<file path="config.mk">
export PLATFORM = ihp-sg13g2
export DESIGN_NAME = posit_encode_4_0
export DESIGN_NICKNAME = d
export VERILOG_FILES = /design/src/rtl/posit_defines.sv /design/src/rtl/posit_round_4_0.sv /design/src/rtl/posit_encode_4_0.sv
export SDC_FILE = /design/constraint.sdc
export NUM_CORES = 1
export LEC_CHECK = 0
export BUFFER_PORTS_ARGS = -buffer_cell sg13g2_buf_2
export CAP_MARGIN = 0
export CORE_UTILIZATION = 30
export CTS_CLUSTER_SIZE = 7
export DETAILED_ROUTE_END_ITERATION = 7
export PLACE_DENSITY_LB_ADDON = 0.12
export SYNTH_ARGS = -nofsm -noshare
export SYNTH_HDL_FRONTEND = slang
export SYNTH_SLANG_ARGS = --single-unit
</file>
<file path="constraint.sdc">
create_clock -name clk -period 3.13 [get_ports clk]
set_clock_uncertainty 0.2 [all_clocks]
set_input_delay 0.4695 -clock clk [delete_from_list [all_inputs] [get_ports clk]]
set_output_delay 0.4695 -clock clk [all_outputs]
set_load 0.01 [all_outputs]
</file>
<file path="src/rtl/posit_defines.sv">
// rtl/posit_defines.sv - shared posit<4,0> constants and the unrounded-result record
package posit_defines;

   localparam logic [3:0] POSIT4_NAR    = 4'b1000;
   localparam logic [3:0] POSIT4_ZERO   = 4'b0000;
   localparam logic [3:0] POSIT4_MAXPOS = 4'b0111;
   localparam logic [3:0] POSIT4_MINPOS = 4'b0001;

   // Magnitude pattern plus round bits, carried from stage 1 to stage 2
   typedef struct packed {
      logic [2:0] m;
      logic       lsb;
      logic       guard;
      logic       sticky;
      logic       sat;
      logic       sign;
      logic       zero;
      logic       nar;
   } posit4_unrounded_t;

endpackage

</file>
<file path="src/rtl/posit_round_4_0.sv">
// rtl/posit_round_4_0.sv - round-to-nearest-even, negate and special-case selection
module posit_round_4_0
   import posit_defines::*;
(
   input  logic [2:0] m,
   input  logic       lsb,
   input  logic       guard,
   input  logic       sticky,
   input  logic       sat,
   input  logic       sign,
   input  logic       zero,
   input  logic       nar,
   output logic [3:0] posit,
   output logic       inexact
);

   logic       up;
   logic [2:0] mag;
   logic [3:0] pos_word;

   always_comb begin
      up       = guard & (lsb | sticky);
      // Stage-1 rows guarantee m + up never carries out of 3 bits
      mag      = m + {2'b00, up};
      pos_word = {1'b0, mag};
      posit    = pos_word;
      inexact  = guard | sticky | sat;
      if (sign) begin
         posit = ~pos_word + 4'd1;
      end
      if (nar) begin
         posit   = POSIT4_NAR;
         inexact = 1'b0;
      end else if (zero) begin
         posit   = POSIT4_ZERO;
         inexact = 1'b0;
      end
   end

endmodule

</file>
<file path="src/rtl/posit_encode_4_0.sv">
// rtl/posit_encode_4_0.sv - two-stage valid/ready posit<4,0> encoder with rounding
module posit_encode_4_0
   import posit_defines::*;
(
   input  logic              clk,
   input  logic              rst,
   input  logic              valid_i,
   output logic              ready_o,
   input  logic [3:0]        fraction_i,
   input  logic signed [3:0] scale_i,
   input  logic              sign_i,
   input  logic              zero_i,
   input  logic              NaR_i,
   output logic              valid_o,
   input  logic              ready_i,
   output logic [3:0]        posit_o,
   output logic              inexact_o
);

   posit4_unrounded_t s1_next;
   posit4_unrounded_t s1_q;
   logic              s1_valid;
   logic              s2_advance;
   logic [3:0]        rnd_posit;
   logic              rnd_inexact;

   assign s2_advance = !valid_o | ready_i;
   assign ready_o    = !s1_valid | s2_advance;

   // Map the signed scale onto regime/fraction bit positions of a 4-bit posit
   always_comb begin
      s1_next      = '0;
      s1_next.sign = sign_i;
      s1_next.zero = zero_i;
      s1_next.nar  = NaR_i;
      if (scale_i <= -4'sd3) begin
         s1_next.m   = POSIT4_MINPOS[2:0];
         s1_next.sat = 1'b1;
      end else if (scale_i == -4'sd2) begin
         s1_next.m      = 3'b001;
         s1_next.lsb    = 1'b1;
         s1_next.guard  = fraction_i[3];
         s1_next.sticky = |fraction_i[2:0];
      end else if (scale_i == -4'sd1) begin
         s1_next.m      = {2'b01, fraction_i[3]};
         s1_next.lsb    = fraction_i[3];
         s1_next.guard  = fraction_i[2];
         s1_next.sticky = |fraction_i[1:0];
      end else if (scale_i == 4'sd0) begin
         s1_next.m      = {2'b10, fraction_i[3]};
         s1_next.lsb    = fraction_i[3];
         s1_next.guard  = fraction_i[2];
         s1_next.sticky = |fraction_i[1:0];
      end else if (scale_i == 4'sd1) begin
         s1_next.m      = 3'b110;
         s1_next.guard  = fraction_i[3];
         s1_next.sticky = |fraction_i[2:0];
      end else begin
         s1_next.m   = POSIT4_MAXPOS[2:0];
         s1_next.sat = (scale_i > 4'sd2) | (|fraction_i);
      end
   end

   always_ff @(posedge clk or posedge rst) begin
      if (rst) begin
         s1_valid <= 1'b0;
         s1_q     <= '0;
      end else if (ready_o) begin
         s1_valid <= valid_i;
         if (valid_i) begin
            s1_q <= s1_next;
         end
      end
   end

   posit_round_4_0 u_round (
      .m       (s1_q.m),
      .lsb     (s1_q.lsb),
      .guard   (s1_q.guard),
      .sticky  (s1_q.sticky),
      .sat     (s1_q.sat),
      .sign    (s1_q.sign),
      .zero    (s1_q.zero),
      .nar     (s1_q.nar),
      .posit   (rnd_posit),
      .inexact (rnd_inexact)
   );

   always_ff @(posedge clk or posedge rst) begin
      if (rst) begin
         valid_o   <= 1'b0;
         posit_o   <= POSIT4_ZERO;
         inexact_o <= 1'b0;
      end else if (s2_advance) begin
         valid_o <= s1_valid;
         if (s1_valid) begin
            posit_o   <= rnd_posit;
            inexact_o <= rnd_inexact;
         end
      end
   end

endmodule

</file>
==> key figures, run 1 <==
Status
  – Outcome: finished clean

Detailed routing
  – Final ANT Viol Nets: 0
  – Drt pass-1 iters: 4
  – Routed via count: 800
  – Final WL: ~3000 um
  – Metal2 WL: around 1600 um
  – Initial detailed-routing violation count: 55
  – Routed wl Metal3: between 1000 and 1500 um
  – Drc violations: 0
  – Routed wl Metal4: approximately 70 um
  – Ratio of routed vias to standard cells: 5.93
  – DR WL/cell: ~22 um

Placed design
  – DP Wirelength: ~2400 um
  – Gpl congestion: between 0.4 and 0.5
  – Port Buffers: 21
  – Placed cells: approximately 130

Worst setup path
  – CP Max Fanout: 3
  – Worst path max stage delay: about 0.16 ns
  – Setup CP Type: primary input to output port
  – Worst R2R Start: s1_valid$_DFFE_PP0P_
  – Worst setup path end: ready_o
  – Crit path depth: 3
  – Required @ worst endpoint: about 2.5 ns
  – R2r setup slk: ~1.9 ns
  – Most used cell, CP: buf_2
  – CP Capture Type: output port
  – Worst Path Buf+Inv: 2
  – Critical Path Start Type: primary input
  – Critical Path Source: ready_i
  – Worst path slowest cell: nand3b_1
  – Cell family contributing the most delay on the critical path: buffers and inverters
  – Worst Path Arrival: about 0.82 ns
  – Worst R2R End: s1_q[6]$_DFFE_PP0P_
  – Worst r2r path cells: 6
  – Crit-path cells: buf_2 -> nand3b_1 -> buf_2

Logic synthesis
  – Syn Area/Cell: between 15 and 20 um2
  – Yosys cell types: 27
  – Syn Nets: approximately 120
  – Sequential element share of the synthesized area: 0.489
  – Compound-Gate Fraction of Synth Area: 0.162
  – Simple-gate share of the synthesized area: 0.242
  – Post-Syn Area: 0.00170 mm2
  – Share of the synthesized area in the top cell type: 0.489
  – Largest cells by area after synthesis: dfrbpq_1, mux2_1, o21ai_1
  – Mapped Cells: 103
  – Cell taking the most area after synthesis: dfrbpq_1
  – Most used DFF post-synth: dfrbpq_1
  – Mux share of post-synthesis cell area: 0.0640
  – Xor/xnor share of the synthesized area: 0.00853
  – Register bit total from synthesis: 17
  – Main combinational cell family by area after synthesis: simple AND/OR/NAND/NOR gates
  – Synth warn: 1

Hold path
  – Worst min path class: flip-flop to flip-flop
  – HP Start: posit_o[3]$_DFFE_PP0P_

Power
  – Power Dens Cells: about 260 mW/mm2
  – Leak: 0.220 uW
  – Max rail drop VDD: roughly 990 uV

CTS
  – Post-CTS setup buffers: 0
  – Clk buf depth: 2
  – Clk sinks: 17
  – CTS hold repair buffers: 0
  – CTS buffer count: 5
  – Reg clk slew, reported paths: roughly 0.04 ns
  – Post_cts resized: 0
  – CTS Root Cell: buf_4
  – CTS tree: built
  – Clock latency on the worst-skew pair: roughly 0.18 ns
  – H-tree levels: 2

STA
  – Slew headroom: 0.874
  – Max-fanout violation count: 0
  – Slew @ Worst Pin: 0.315 ns
  – Final Cycle Share: 0.476
  – RSZ-0062 raised after global routing: false
  – Final setup violation count: 0
  – Slew Limit Fails: 0
  – Highest clock rate: 671 MHz
  – Final hold viol count: 0
  – Final Critical Period: about 1.5 ns
  – Final setup TNS: 0 ns

Floorplan
  – # rows: 19
  – DIE WIDTH: between 100 and 150 um
  – Core area: ~0.0054 mm2
  – Die Y-Extent: 110 um
  – Tap cell count: 0
  – IO Pins: 22
  – Die area: roughly 0.012 mm2
  – Initial core utilization: 0.316

GRT
  – Vias in the first global route: between 800 and 900
  – GRT Metal2 Usage: 0.0962
  – Global-route usage over all layers: 0.0383
  – Largest net degree at the start of global routing: 9
  – Busiest layer in global routing: Metal2
  – Metal3 Use GR: 0.0613
  – Remaining global-route overflow: 0
  – Initial antenna violation count: 0
  – Global-route wire length before repair: roughly 5000 um
  – Grt Metal4 use: 0

Run
  – Maxcap violations: 0

Final layout
  – Commonest cells after routing, fill and taps aside: buf_2, dfrbpq_1, o21ai_1
  – Share of layout cells above drive strength 1: 0.222
  – Antenna cell count: 0
  – Fin cells: 135
  – Net count, final: about 150
  – Area delta synth->final: 17.5%
  – Most common cell after layout, fill and taps aside: buf_2
## Yosys cell counts (2+ instances only)
master    number
nor2b_1        4
dfrbpq_1      17
or4_1          2
a22oi_1        4
nor2_1         4
nor3_1         6
inv_1          6
mux2_1         6
nand3_1        3
a21oi_1        3
o21ai_1       11
a21o_1         6
nor4_1         2
buf_2          2
nand2b_1       4
nand2_1        8
or2_1          5
## logic make-up (layout without fill, tap and decap cells)
| family | after synthesis | in the layout |
|---|---|---|
| XOR/XNOR | 1 | 1 |
| flip-flops | 17 | 17 |
| AO/OA/AOI/OAI | 26 | 26 |
| buffers and inverters | 9 | 41 |
| AND/OR/NAND/NOR | 44 | 44 |
| multiplexers | 6 | 6 |
## cell type report
type / instances / area (um2)
Clock inverter: 3 / 16.3
Fill cell: 348 / 3380
Multi-Input combinational cell: 77 / 811
Sequential cell: 17 / 833
Clock buffer: 5 / 72.6
Timing Repair Buffer: 27 / 234
Inverter: 6 / 32.7
## metrics by stage
step                      hold WS (ns)   util  total power, uW  cell area (um2)  setup WS, ns
after floorplan                 0.0728      -              391             1700          1.79
after global placement          0.0853  0.355              421             1910          1.57
after detailed placement        0.0894  0.355              422             1910          1.53
after CTS                        0.101  0.372              535             2000          1.63
after global routing             0.123  0.372              557             2000          1.59
final                           0.0949  0.372              528             2000          1.64
## worst min path at each step
stage,slack (ns),cells past startpoint,endpoint
3_3_place_gp,0.09,2,posit_o[3]$_DFFE_PP0P_
4_1_cts,0.10,2,posit_o[3]$_DFFE_PP0P_
3_5_place_dp,0.09,2,posit_o[3]$_DFFE_PP0P_
6_report,0.09,2,posit_o[3]$_DFFE_PP0P_
2_1_floorplan,0.07,2,s1_q[6]$_DFFE_PP0P_
5_1_grt,0.12,1,posit_o[0]$_DFFE_PP0P_
## worst reg2reg max path, delay by kind of cell, from the launching register on
kind	cells	stage delay (ns)
AO/OA/AOI/OAI	1	0.04
buffers and inverters	2	0.33
flip-flops	1	0.21
AND/OR/NAND/NOR	3	0.34
## flip-flops by register name (all words and copies together), names as in the netlist
register / count
s1_q: 10
valid_o: 1
posit_o: 4
inexact_o: 1
s1_valid: 1
## power by group
part | switching, uW | internal [uW]
combinational | 36.1 | 38.4
sequential | 15.1 | 328
clock | 49.3 | 61.4
total | 100 | 427
## per-layer routing
metal / share of wire / up-vias
Metal5: 0 / -
Metal4: 0.024 / 0
Metal3: 0.44 / 12
Metal2: 0.54 / 344
Metal1: - / 444
No activity file was read; power rests on OpenSTA's default activity.
==> inputs of run 2 (changes only) <==
==> constraint.sdc (replaced) <==
create_clock -name clk -period 1.5 [get_ports clk]
set_clock_uncertainty 0.2 [all_clocks]
set_input_delay 0.225 -clock clk [delete_from_list [all_inputs] [get_ports clk]]
set_output_delay 0.225 -clock clk [all_outputs]
set_load 0.01 [all_outputs]
==> run 2 against run 1 <==
Net effect: non-clock buffer count grew 1; clock power is 110% higher; global-route usage is essentially flat; clock-buffer cell count did not move; combinational power rose by 110%; core utilization rose by 0.34 points; routed wire length grew 1.7%; largest cell class unchanged; largest power group unchanged.
==> key figures, run 2 (synthesis results as in run 1) <==
Status
  – Outcome: finished clean

Power
  – Comb power frac: 0.143
  – Switching Share: 0.195
  – Internal Power: about 900 uW
  – Leak: roughly 0.22 uW
  – Flop pwr share: 0.644
  – Max rail drop VDD: roughly 2000 uV
  – Clock power frac: 0.214
  – Psw: 216 uW
  – Pwr Total: roughly 1100 uW
  – Power Dens Cells: between 500 and 600 mW/mm2

Final layout
  – Antenna cell count: 0
  – Biggest regs: s1_q: 10 flops, posit_o: 4 flops
  – Net count, final: 150
  – Commonest cells after routing, fill and taps aside: buf_2, dfrbpq_1, o21ai_1
  – Area delta synth->final: 18.5%
  – Number of flip-flops in the largest register: 10
  – Biggest register: s1_q
  – Share of layout cells above drive strength 1: 0.228
  – Fill count: ~360
  – Most common cell after layout, fill and taps aside: buf_2
  – Fin cells: ~140

CTS
  – CTS Root Cell: buf_4
  – H-tree levels: 2
  – Post_cts resized: 0
  – Reg clk slew, reported paths: ~0.040 ns
  – Clock latency on the worst-skew pair: approximately 0.18 ns
  – Clk buf depth: 2
  – CTS tree: built
  – Clk sinks: 17
  – CTS hold repair buffers: 0
  – Post-CTS setup buffers: 0
  – CTS buffer count: 5

Worst setup path
  – Critical Path Start Type: primary input
  – Crit-path cells: dlygate4sd3_1 -> buf_2 -> nand2_2 -> buf_1 -> a221oi_1 -> a21o_1
  – Worst path max stage delay: between 0.3 and 0.4 ns
  – CP Capture Type: flip-flop
  – Setup CP Type: primary input to flip-flop
  – R2r setup slk: roughly 0.31 ns
  – Worst Path Arrival: 1.14 ns
  – Worst path slowest cell: dlygate4sd3_1
  – Required @ worst endpoint: ~1.4 ns
  – CP Max Fanout: 8

Detailed routing
  – Ratio of routed vias to standard cells: between 5 and 6
  – DR WL/cell: 22.1 um
  – Initial detailed-routing violation count: 58
  – Routed via count: 795
  – Drt pass-1 iters: 3
  – Final ANT Viol Nets: 0
  – Final WL: 3010 um
  – Drc violations: 0

Floorplan
  – Initial core utilization: 0.316
  – Tap cell count: 0
  – Die Y-Extent: around 110 um
  – DIE WIDTH: 110 um
  – IO Pins: 22
  – # rows: 19
  – Core area: approximately 0.0054 mm2
  – Die area: 0.0122 mm2

Placed design
  – Gpl congestion: approximately 0.49
  – Placed cells: ~130
  – Port Buffers: 21
  – DP Wirelength: roughly 2400 um

GRT
  – Global-route usage over all layers: 0.0380
  – Largest net degree at the start of global routing: 9
  – Global-route wire length before repair: around 5000 um
  – Initial antenna violation count: 0
  – Vias in the first global route: between 800 and 900
  – Remaining global-route overflow: 0

STA
  – RSZ-0062 raised after global routing: false
  – Hold WS: 0.0184 ns
  – Final Critical Period: 1.27 ns
  – Slew Limit Fails: 0
  – Slew @ Worst Pin: about 0.33 ns
  – Highest clock rate: 787 MHz
  – Final hold viol count: 0
  – Slew headroom: 0.869
  – Final setup violation count: 0
  – Final setup TNS: 0 ns
  – Final Cycle Share: 0.847
  – Max-fanout violation count: 0

Hold path
  – Worst min path class: primary input to flip-flop

Run
  – Maxcap violations: 0
## run 2: cell types whose count changed in the layout (fill, tap and decap cells not counted), sizes merged
| cell | change |
|---|---|
| dlygate4sd3 | +1 |
## run 2: through the flow
step,utilization,worst slack [ns],cell area (um2)
2_1_floorplan,-,0.402,1700
3_3_place_gp,0.356,0.253,1910
3_5_place_dp,0.356,0.229,1910
4_1_cts,0.372,0.304,2000
5_1_grt,0.375,0.165,2020
6_report,0.375,0.229,2020
## run 2: power groups by stage
stage                     clock, uW  combinational, uW  sequential, uW
final                           237                158             714
after global placement            0                157             722
after CTS                       247                160             716
after detailed placement          0                159             722
after global routing            274                179             722
after floorplan                   0               97.8             718
## run 2: critical path: cells and delay by family
kind / cells / cell delay [ns]
and+or+nand+nor: 1 / 0.10
AOI/OAI and AO/OA: 2 / 0.22
buffers and inverters: 3 / 0.60
## run 2: final cells by class
type | instances | area (um2) | share of cell area
timing repair buffer | 28 | 252 | 0.125
clock buffer | 5 | 72.6 | 0.0360
inverter | 6 | 32.7 | 0.0162
sequential | 17 | 833 | 0.413
clock inverter | 3 | 16.3 | 0.00809
multi-input combinational | 77 | 811 | 0.402
## run 2: layer usage
layer	vias to the layer above	wire (um)	share of wire	GRT usage
Metal4	0	41	0.014	0.00238
Metal2	342	1660	0.55	0.0954
Metal3	6	1310	0.44	0.0592
Metal5	-	0	0	0
Metal1	447	-	-	-
## run 2: path summary, 6_finish.rpt
path                                        startpoint                     end  cells past startpoint
worst min-delay path                        scale_i[3]     s1_q[9]$_DFFE_PP0P_                      2
worst max-delay path                           valid_i     s1_q[7]$_DFFE_PP0P_                      6
min in group asynchronous                          rst     s1_q[6]$_DFFE_PP0P_                      2
max in group asynchronous                          rst     s1_q[7]$_DFFE_PP0P_                      3
worst max register to register     s1_q[6]$_DFFE_PP0P_  posit_o[1]$_DFFE_PP0P_                      4
worst min register to register  posit_o[3]$_DFFE_PP0P_  posit_o[3]$_DFFE_PP0P_                      2
==> inputs of run 3 (changes only) <==
==> constraint.sdc (replaced) <==
create_clock -name clk -period 1.22 [get_ports clk]
set_clock_uncertainty 0.2 [all_clocks]
set_input_delay 0.183 -clock clk [delete_from_list [all_inputs] [get_ports clk]]
set_output_delay 0.183 -clock clk [all_outputs]
set_load 0.01 [all_outputs]
==> run 3 against run 2 <==
Net effect: global-route usage up 0.093 points; combinational power up 32%; sequential power up 23%; flip-flop and latch count unchanged; total power up 24%; hold slack better by 0.031 ns; critical endpoint is now s1_q[2]$_DFFE_PP0P_.
==> key figures, run 3 (synthesis results as in run 1) <==
Floorplan
  – Initial core utilization: 0.316
  – Tap cell count: 0
  – Die Y-Extent: ~110 um
  – Die area: around 0.012 mm2
  – DIE WIDTH: 110 um
  – # rows: 19
  – Core area: 0.00538 mm2
  – IO Pins: 22

Power
  – Clock power frac: 0.211
  – Pwr Total: 1380 uW
  – Flop pwr share: 0.638
  – Leak: ~0.21 uW
  – Max rail drop VDD: ~3100 uV
  – Internal Power: ~1100 uW
  – Power Dens Cells: 649 mW/mm2
  – Psw: ~270 uW
  – Switching Share: 0.193
  – Comb power frac: 0.151

STA
  – Final hold viol count: 0
  – Slew @ Worst Pin: ~0.31 ns
  – Final Cycle Share: 0.924
  – Hold WS: 0.0495 ns
  – Final setup violation count: 0
  – RSZ-0062 raised after global routing: false
  – Slew Limit Fails: 0
  – Highest clock rate: between 800 and 900 MHz
  – Slew headroom: 0.875
  – Final setup TNS: 0 ns
  – Final Critical Period: around 1.1 ns
  – Max-fanout violation count: 0

Placed design
  – Gpl congestion: 0.488
  – DP Wirelength: ~2400 um
  – Port Buffers: 21

GRT
  – Remaining global-route overflow: 0
  – Initial antenna violation count: 0
  – Global-route wire length before repair: ~5200 um
  – Largest net degree at the start of global routing: 9
  – Global-route usage over all layers: 0.0389
  – Vias in the first global route: between 900 and 1000

Status
  – Outcome: finished clean

Detailed routing
  – Drt pass-1 iters: 2
  – Final WL: 3060 um
  – Drc violations: 0
  – Ratio of routed vias to standard cells: 5.77
  – Initial detailed-routing violation count: 55
  – Routed via count: 825
  – Final ANT Viol Nets: 0
  – DR WL/cell: roughly 21 um

Final layout
  – Area delta synth->final: 24.6%
  – Biggest register: s1_q
  – Antenna cell count: 0
  – Fill count: about 360
  – Biggest regs: s1_q: 10 flops, posit_o: 4 flops
  – Footprint of the multi-input gates: 811 um2
  – Most common cell after layout, fill and taps aside: buf_2
  – Reg area: roughly 830 um2
  – Net count, final: 157
  – Share of layout cells above drive strength 1: 0.224
  – Number of flip-flops in the largest register: 10
  – Commonest cells after routing, fill and taps aside: buf_2, dfrbpq_1, o21ai_1

CTS
  – CTS tree: built
  – Clk buf depth: 2
  – H-tree levels: 2
  – CTS Root Cell: buf_4
  – Clock latency on the worst-skew pair: between 0.15 and 0.2 ns
  – Clk sinks: 17
  – Reg clk slew, reported paths: 0.04 ns
  – CTS buffer count: 5
  – Post-CTS setup buffers: 0

Run
  – Maxcap violations: 0

Worst setup path
  – Required @ worst endpoint: approximately 1.1 ns
  – Setup CP Type: primary input to flip-flop
  – Critical Path Start Type: primary input
  – CP Max Fanout: 6
  – CP Capture Type: flip-flop
  – Worst Path Arrival: 1.00 ns
  – R2r setup slk: ~0.11 ns

Hold path
  – Worst min path class: primary input to flip-flop
run 3: critical path, cell delays in order:
cell and delay, ns:
dlygate4sd3_1 0.36, buf_2 0.08, nand2_2 0.07, buf_1 0.13, mux2_1 0.17
run 3: path summary, 6_finish.rpt:
check / start / endpoint / cells after the start
min reg2reg: posit_o[3]$_DFFE_PP0P_ / posit_o[3]$_DFFE_PP0P_ / 2
max in group asynchronous: rst / valid_o$_DFFE_PP0P_ / 3
max reg2reg: s1_valid$_DFFE_PP0P_ / s1_q[2]$_DFFE_PP0P_ / 4
min: ready_i / s1_valid$_DFFE_PP0P_ / 3
max: valid_i / s1_q[2]$_DFFE_PP0P_ / 5
min in group asynchronous: rst / s1_q[5]$_DFFE_PP0P_ / 2
run 3: through the flow:
| step | cells | setup WS (ns) | util | instance area (um2) |
|---|---|---|---|---|
| CTS | 143 | 0.0869 | 0.394 | 2120 |
| detailed placement | 130 | 0.0227 | 0.363 | 1950 |
| global route | 143 | 0.0329 | 0.394 | 2120 |
| floorplan | 103 | 0.139 | - | 1700 |
| global placement | 130 | 0.0619 | 0.363 | 1950 |
| finish | 143 | 0.0925 | 0.394 | 2120 |
run 3: cell type report:
type,instances,share of cell area
flip-flops and latches,17,0.393
multi-input cells,77,0.382
repair buffers,35,0.168
clock buffers,5,0.0342
inverters,6,0.0154
clock inverters,3,0.00770
run 3: layer usage:
layer	vias up	wire, um	track usage
Metal5	-	0	0
Metal2	360	1700	0.0994
Metal4	0	57	0.00119
Metal1	461	-	-
Metal3	4	1310	0.0604
run 3: power groups by stage:
stage | registers [uW] | logic, uW | clock network, uW
floorplan | 883 | 120 | 0
global placement | 887 | 200 | 0
detailed placement | 888 | 201 | 0
CTS | 881 | 212 | 302
global route | 888 | 236 | 326
finish | 878 | 209 | 290
run 3: repair_timing:
item	CTS	global route
gates resized for setup	0	0
hold buffers	5	0
hold endpoints to repair	5	0
